$ cat src/rtl/bru_pkg.sv
// Shared types and constants for the branch resolve unit.
package bru_pkg;

   // Recovery state machine encoding.
   typedef enum logic [0:0] {
      IDLE    = 1'b0,
      RECOVER = 1'b1
   } bru_state_e;

   // Sequential fetch increment.
   localparam int unsigned PC_INC = 4;

   // Per-stage control flags. valid sits at bit 0 so the stage register can
   // clear it without knowing the PC width carried alongside.
   typedef struct packed {
      logic pred_taken;
      logic btb_hit;
      logic valid;
   } bru_stage_t;

   localparam int unsigned BRU_VALID_BIT = 0;

endpackage

$ cat src/rtl/bru_stage_reg.sv
// One pipeline stage register (F->D or D->E) with stall hold and flush kill.
module bru_stage_reg
   import bru_pkg::*;
#(
   parameter int unsigned W         = 8,
   parameter int unsigned VALID_BIT = BRU_VALID_BIT
) (
   input  logic         clk,
   input  logic         reset_i,
   input  logic         stall,
   input  logic         flush,
   input  logic [W-1:0] d,
   output logic [W-1:0] q
);

   // Flush wins over stall; only the valid bit matters when killed.
   always_ff @(posedge clk or posedge reset_i) begin
      if (reset_i) begin
         q <= '0;
      end else if (flush) begin
         q            <= d;
         q[VALID_BIT] <= 1'b0;
      end else if (!stall) begin
         q <= d;
      end
   end

endmodule

$ cat src/rtl/branch_resolve_unit.sv
// Branch resolve unit: carries fetch predictions to E, detects mispredicts,
// drives redirect/flush, BTB allocate and PHT training strobes.
// Optional performance counters are enabled by defining BRU_PERF_EN.
module branch_resolve_unit
   import bru_pkg::*;
#(
   parameter int unsigned PC_W = 32
) (
   input  logic            clk,
   input  logic            reset_i,
   input  logic            valid_f_i,
   input  logic [PC_W-1:0] pc_f_i,
   input  logic            pred_taken_f_i,
   input  logic [PC_W-1:0] pred_target_f_i,
   input  logic            btb_hit_f_i,
   input  logic            stall_i,
   input  logic            is_branch_e_i,
   input  logic            is_jump_e_i,
   input  logic            taken_e_i,
   input  logic [PC_W-1:0] target_e_i,
   output logic            redirect_o,
   output logic [PC_W-1:0] redirect_pc_o,
   output logic            flush_o,
   output logic            btb_wr_o,
   output logic            btb_wr_j_o,
   output logic            btb_wr_b_o,
   output logic [PC_W-1:0] btb_wdata_o,
   output logic            pht_update_o,
   output logic            pht_inc_o,
   output logic [31:0]     branch_cnt_o,
   output logic [31:0]     mispred_cnt_o
);

   localparam int unsigned SW = 2 * PC_W + $bits(bru_stage_t);

   bru_stage_t      f_flags;
   bru_stage_t      e_flags;
   logic [SW-1:0]   f_vec;
   logic [SW-1:0]   d_vec;
   logic [SW-1:0]   e_vec;
   logic [PC_W-1:0] e_pc;
   logic [PC_W-1:0] e_pred_target;
   logic [PC_W-1:0] e_pc_next;

   bru_state_e      state_q;
   bru_state_e      state_d;
   logic            e_done_q;

   logic            e_live;
   logic            is_cti;
   logic            actual_taken;
   logic            idle;
   logic            resolve;
   logic            mispredict;
   logic            btb_wr;
   logic            pht_update;

   assign f_flags = '{pred_taken: pred_taken_f_i, btb_hit: btb_hit_f_i, valid: valid_f_i};
   assign f_vec   = {pc_f_i, pred_target_f_i, f_flags};

   bru_stage_reg #(.W(SW), .VALID_BIT(BRU_VALID_BIT)) u_stage_d (
      .clk     (clk),
      .reset_i (reset_i),
      .stall   (stall_i),
      .flush   (flush_o),
      .d       (f_vec),
      .q       (d_vec)
   );

   bru_stage_reg #(.W(SW), .VALID_BIT(BRU_VALID_BIT)) u_stage_e (
      .clk     (clk),
      .reset_i (reset_i),
      .stall   (stall_i),
      .flush   (flush_o),
      .d       (d_vec),
      .q       (e_vec)
   );

   assign {e_pc, e_pred_target, e_flags} = e_vec;

   // An instruction held in E by a stall has already strobed once; e_done_q
   // suppresses repeats until E advances or is flushed.
   always_ff @(posedge clk or posedge reset_i) begin
      if (reset_i) begin
         e_done_q <= 1'b0;
      end else if (flush_o || !stall_i) begin
         e_done_q <= 1'b0;
      end else if (e_flags.valid) begin
         e_done_q <= 1'b1;
      end
   end

   // Resolution, mispredict detection and strobe generation in E.
   always_comb begin
      e_live       = e_flags.valid & ~e_done_q;
      is_cti       = is_branch_e_i | is_jump_e_i;
      actual_taken = is_jump_e_i | taken_e_i;
      idle         = (state_q == IDLE);
      resolve      = e_live & is_cti & idle;
      e_pc_next    = e_pc + PC_W'(PC_INC);
      mispredict   = (resolve & ((e_flags.pred_taken != actual_taken) |
                                 (actual_taken & (e_pred_target != target_e_i))))
                   | (e_live & idle & e_flags.pred_taken & ~is_cti);
      btb_wr       = resolve & ~e_flags.btb_hit & actual_taken;
      pht_update   = resolve & is_branch_e_i;
   end

   // Outputs are gated so nothing but zeros appears without a live strobe.
   always_comb begin
      redirect_o    = mispredict;
      flush_o       = mispredict;
      redirect_pc_o = '0;
      if (mispredict) begin
         redirect_pc_o = (actual_taken & is_cti) ? target_e_i : e_pc_next;
      end
      btb_wr_o      = btb_wr;
      btb_wr_j_o    = btb_wr & is_jump_e_i;
      btb_wr_b_o    = btb_wr & is_branch_e_i;
      btb_wdata_o   = btb_wr ? target_e_i : '0;
      pht_update_o  = pht_update;
      pht_inc_o     = pht_update & taken_e_i;
   end

   // Recovery FSM next state: one masked cycle after every mispredict.
   always_comb begin
      state_d = state_q;
      case (state_q)
         IDLE:    if (mispredict) state_d = RECOVER;
         RECOVER: state_d = IDLE;
         default: state_d = IDLE;
      endcase
   end

   // Recovery FSM state register.
   always_ff @(posedge clk or posedge reset_i) begin
      if (reset_i) begin
         state_q <= IDLE;
      end else begin
         state_q <= state_d;
      end
   end

`ifdef BRU_PERF_EN
   logic [31:0] branch_cnt_q;
   logic [31:0] mispred_cnt_q;

   // Performance counters, wrapping at 2^32.
   always_ff @(posedge clk or posedge reset_i) begin
      if (reset_i) begin
         branch_cnt_q  <= '0;
         mispred_cnt_q <= '0;
      end else begin
         if (resolve)    branch_cnt_q  <= branch_cnt_q + 32'd1;
         if (mispredict) mispred_cnt_q <= mispred_cnt_q + 32'd1;
      end
   end

   assign branch_cnt_o  = branch_cnt_q;
   assign mispred_cnt_o = mispred_cnt_q;
`else
   assign branch_cnt_o  = '0;
   assign mispred_cnt_o = '0;
`endif

endmodule

$ cat config.mk
export PLATFORM = asap7
export DESIGN_NAME = branch_resolve_unit
export DESIGN_NICKNAME = d
export VERILOG_FILES = /design/src/rtl/bru_pkg.sv /design/src/rtl/bru_stage_reg.sv /design/src/rtl/branch_resolve_unit.sv
export SDC_FILE = /design/constraint.sdc
export NUM_CORES = 1
export LEC_CHECK = 0
export BUFFER_PORTS_ARGS = -buffer_cell BUFx2_ASAP7_75t_R
export CAP_MARGIN = 20
export CORE_MARGIN = 2.5
export CORE_UTILIZATION = 60
export CORNER = TC
export CTS_BUF_LIST = BUFx4_ASAP7_75t_R
export DETAILED_ROUTE_END_ITERATION = 12
export PLACE_DENSITY = 0.89
export SLEW_MARGIN = 15
export SYNTH_ARGS = -nofsm -noshare
export SYNTH_HDL_FRONTEND = slang
export SYNTH_SLANG_ARGS = --single-unit
$ cat constraint.sdc
# times in ps, capacitances in fF
create_clock -name clk -period 1150 [get_ports clk]
set_clock_uncertainty 5 [all_clocks]
set_input_delay 230 -clock clk [delete_from_list [all_inputs] [get_ports clk]]
set_output_delay 230 -clock clk [all_outputs]
set_load 1 [all_outputs]
**Yosys cells after proc, flatten, opt, wreduce, memory -nomap -nowiden**

Cells that the tools add are included.

- Flip-flop bits (word level): 136
- Latch bits: 0
- Input port bits: 105
- Logic and storage cells: 45
- Output and inout bits: 135
- Memory bits (writable): 0
- ROM bits: 0
- Memories kept: 0

- Bitwise logic cells: 23
- Shift-type cells: 0
- Divide/modulo/power cells: 0
- Order comparisons: 0
- Mux-type cells: 11
- Multipliers: 0
- Equal/unequal tests: 3
- Add/sub/neg operators: 1
- Reduce and logical (&&, ||, !) cells: 3

Operator list:

| operator | number |
|---|---|
| $mux W67 | 4 |
| $mux W32 | 3 |
| $add A32 B3 Y32 const B | 1 |
| $ne A32 B32 Y1 | 1 |
| $and A1 B1 Y1 | 15 |
| $not A1 Y1 | 4 |
| $or A1 B1 Y1 | 4 |
| $mux W1 | 3 |
| $ne A2 B1 Y1 const B | 1 |
| $pmux W1 S2 | 1 |
| $reduce_bool A2 Y1 | 1 |
| $logic_not A1 Y1 | 1 |
| $logic_or A1 B1 Y1 | 1 |
| $ne A1 B1 Y1 | 1 |

**Logic depth before layout (Yosys ltp)**

- Word-level depth: 8
- Depth in mapped cells: 9
- Depth with buffers taken out: 6

**By module**

From an unflattened synthesis, not the netlist that was laid out.

- Cells, all modules: 968
- Area total of the unflattened synthesis: 123.784 µm²

Modules (own cells, without submodules):

| module | area each (µm²) | seq. area each (µm²) | instances | cells an instance |
|---|---|---|---|---|
| bru_stage_reg | 43.419 | 25.398 | 2 | 295 |
| branch_resolve_unit | 36.946 | 0.758 | 1 | 378 |

**Worst setup path before layout**

OpenSTA, ideal clock, no wires.

- Path kind: in2out
- From: input port target_e_i[2]
- To: output port redirect_pc_o[30]
- Data required time: 915.0 ps
- Data arrival time: 456.1 ps
- Path slack: 458.9 ps
- Path buffers: 1
- Stages: 7
- Cell sequence: XOR2x2 -> AND4x1 -> AND5x1 -> NAND3x1 -> AND2x2 -> BUFx2 -> AND2x2

- Cells in the longest elaborated chain, start to end: 6

RTL lines:

| item | line | text |
|---|---|---|
| start: declaration | branch_resolve_unit.sv:20 | `input logic [PC_W-1:0] target_e_i,` |
| $ne A32 B32 Y1 | branch_resolve_unit.sv:102 | `(actual_taken & (e_pred_target != target_e_i))))` |
| $and A1 B1 Y1 | branch_resolve_unit.sv:102 |  |
| $or A1 B1 Y1 | branch_resolve_unit.sv:101 | `mispredict = (resolve & ((e_flags.pred_taken != actual_taken) \|` |
| $and A1 B1 Y1 | branch_resolve_unit.sv:101 |  |
| $or A1 B1 Y1 | branch_resolve_unit.sv:103 | `\| (e_live & idle & e_flags.pred_taken & ~is_cti);` |
| named net flush_o | branch_resolve_unit.sv:23 | `output logic flush_o,` |
| $mux W32 | branch_resolve_unit.sv:113 | `if (mispredict) begin` |
| end: declaration | branch_resolve_unit.sv:22 | `output logic [PC_W-1:0] redirect_pc_o,` |

The timed path passes the listed nets, and every way through them passes these cells.

**Worst setup path after layout**

- From: input port is_branch_e_i
- To: output port redirect_pc_o[28]

- Cells in the longest elaborated chain, start to end: 6
- Elaborated cells on any way between the ends: 10
- Classes of those cells: mux: 2; bitwise: 8

RTL lines:

| item | line | text |
|---|---|---|
| start: declaration | branch_resolve_unit.sv:17 | `input logic is_branch_e_i,` |
| $or A1 B1 Y1 * | branch_resolve_unit.sv:96 | `is_cti = is_branch_e_i \| is_jump_e_i;` |
| $and A1 B1 Y1 (2 in series) | branch_resolve_unit.sv:99 | `resolve = e_live & is_cti & idle;` |
| $and A1 B1 Y1 | branch_resolve_unit.sv:101 |  |
| $or A1 B1 Y1 | branch_resolve_unit.sv:103 |  |
| $mux W32 * | branch_resolve_unit.sv:113 |  |

Mark *: on every way between the ends. The rest lies on a longest branch, timed or not.

==> metrics.txt <==
WL final=about 3000 µm; core area=between 150 and 200 µm²; Cell Area, Synth=117 µm²; fillers=about 1,000; area fraction of the dominant cell type after synthesis=44.2%; peak supply drop=1.42 mV; Synth top cells by count=OA21x2 (140), DFFASRHQNx1 (136), BUFx2 (112); Critical Path AT=580 ps; most common cell in the netlist=OA21x2; total of max-cap violations=0; Syn. warnings=1; # setup viols final=0; Port Buffers=175; worst hold start=u_stage_d.q[1]; Slew HR=22.6%; Post-CTS Setup Bufs=0; CTS Buf Count=17; worst-path cell chain=BUFx2 -> AO21x1 -> OA21x2 -> AND2x2 -> OA211x2 -> BUFx2; setup TNS=0 ps; Seq/Total Area, Yosys=44.2%; Synth area leaders=DFFASRHQNx1 (44%), OA21x2 (12%), BUFx2 (7.0%), AOI21x1 (6.8%), OR3x1 (5.8%); CP top delay family=compound AO/OA/AOI/OAI gates; die width=18.9 µm; Die Area=359 µm²; # DRC=0; Power Density=4710 nW/µm²; Skew-Pair Late Insertion Delay=76 ps; number of DRC markers in iteration 0=approximately 320; Buffers & Inverters on Critical Path=2; Layout area overhead=16.5%; Initial Utilization=62.3%; drt first pass iters=3; vias in the first global route=7,767; worst hold-check path type=flop to flop; Crit-path slowest cell=AO21x1; #FFs+latches synth=136; Clock Sink Count=136; CTS tree=done; worst r2r dst=u_stage_d.q[55]; Comb power frac=41.8%; async set or reset register ratio after synthesis=100%; final-report hold violation count=0; Yosys top cell by area=DFFASRHQNx1; largest net degree at the start of global routing=133; Post-synth top flop=DFFASRHQNx1; setup slack, reg-to-reg=683 ps; hold buffer count at cts=0; fin crit period=814 ps; I/O pin count=240; GRT Util Overall=9.68%; max-slew violations=0; hold endpoint=u_stage_e.q[1]; Max FO, Critical Path=34; clock power share=14.2%; Routed WL per cell=~2.4 µm; Tcrit/Tclk final=70.8%; depth of the CTS H-tree=4; status=completed; RSZ-0062 raised after global routing=no; Die Y=18.9 µm; Max Root-Sink Buffers=2; DR vias/cell=approximately 7; Worst-Margin Slew=between 200 and 250 ps; reg2reg path depth=7; Routability Congestion=0.585; Fmax achieved=1230 MHz; Worst-path clk slew=roughly 26 ps; CP startpoint kind=input port; Worst Path Required=915 ps; share of layout cells above drive strength 1=42.2%; crit-path most repeated cell=BUFx2; global route total overflow=0; # rows=50; slowest cell delay on critical path=96 ps; reg2reg start=u_stage_e.q[13]; switching part of the total=36.7%; sequential fraction of design power=44.1%; Antenna diodes=0; NetSw=235 µW; Cell variety after synth=30; Antenna Nets Post-Route=0; HPWL after DPL=2290 µm; global-route wire length before repair=4440 µm; Critical Path End Type=output pin; Crit Path Class=input port to output pin; Static Leak=95.8 nW; DR vias=8,593; synthesized area per cell=roughly 0.14 µm²; total power=641 µW; Hold Path Depth=1; P_int=405 µW; Final nets=approximately 1,200; post-synthesis cell count=841; Root Buffer=BUFx4; CTS-repair resized insts=0
-- worst max path at each step --
stage	start	endpoint	cells after the start	slack [ps]
2_1_floorplan	target_e_i[2]	redirect_pc_o[30]	7	459
3_5_place_dp	is_branch_e_i	btb_wdata_o[29]	5	345
6_report	is_branch_e_i	redirect_pc_o[28]	6	336
4_1_cts	is_branch_e_i	btb_wdata_o[29]	5	344
5_1_grt	is_branch_e_i	redirect_pc_o[21]	6	324
3_3_place_gp	is_branch_e_i	redirect_pc_o[21]	6	351
-- layer usage --
metal | routed length, µm | track usage [%] | part of all wire (%)
M5 | 227 | 4.77 | 7.7
M7 | 0 | 0 | 0
M3 | 1280 | 16.9 | 43
M2 | 962 | 20.5 | 32
M6 | 0 | 0 | 0
M4 | 500 | 6.03 | 17
-- worst reg2reg max path, stage delays in order (launching register included) --
cell and delay (ps):
DFFASRHQNx1 73, XOR2x2 40, AND4x1 30, AND5x1 49
AND4x2 47, NOR2x2 54, BUFx6f 85, OA21x2 78
-- power by group through the flow --
stage                     clock network [mW]  registers, mW  logic (mW)
after CTS                             0.0911          0.282       0.267
after global placement                     0          0.285       0.262
final                                 0.0907          0.283       0.268
after detailed placement                   0          0.286       0.266
after floorplan                            0          0.274       0.237
after global routing                  0.0951          0.286       0.281
-- stage by stage --
stage	utilization, %	instances	setup WS, ps	area [µm²]	hold WS, ps
detailed placement	70.8	1197	345	133	52.1
global route	72.6	1229	324	136	46.3
CTS	72.6	1229	344	136	47.0
finish	72.6	1229	336	136	45.7
floorplan	-	1039	459	125	50.9
global placement	70.7	1195	351	132	51.6
-- layout make-up --
class / count / area (µm²) / area share, %
inverters: 70 / 3.11 / 2.28
clock inverters: 14 / 1.46 / 1.07
clock buffers: 18 / 1.84 / 1.35
tie cells: 200 / 8.75 / 6.43
multi-input cells: 510 / 52.8 / 38.8
repair buffers: 181 / 13.6 / 9.98
flip-flops and latches: 136 / 51.6 / 37.9
well taps: 100 / 2.92 / 2.14
-- kinds of logic (layout without fill, tap and decap cells) --
kind of cell,count (synthesis),in the layout,share of synthesized area (%)
xor gates and xnor gates,41,41,5.63
other,2,200,0.0749
AOI/OAI and AO/OA,249,249,22.6
DFF,136,136,44.2
and+or+nand+nor,220,220,17.0
buffers and inverters,193,283,10.5
-- state kept, by name, indices dropped and copies added, names as in the netlist --
signal,cells
e_done_q,1
state_q,1
u_stage_d.q,67
u_stage_e.q,67
-- cell usage in the layout (no fill, tap or decap), types with 25 or more instances in the layout --
cell / count
BUFx2: 175
OA21x2: 140
DFFASRHQNx1: 136
TIEHIx1: 136
OR3x1: 78
INVx1: 69
AOI21x1: 68
AND2x2: 68
TIELOx1: 64
XOR2x2: 39
AND3x1: 25
Power figures use the tool's default switching activity.
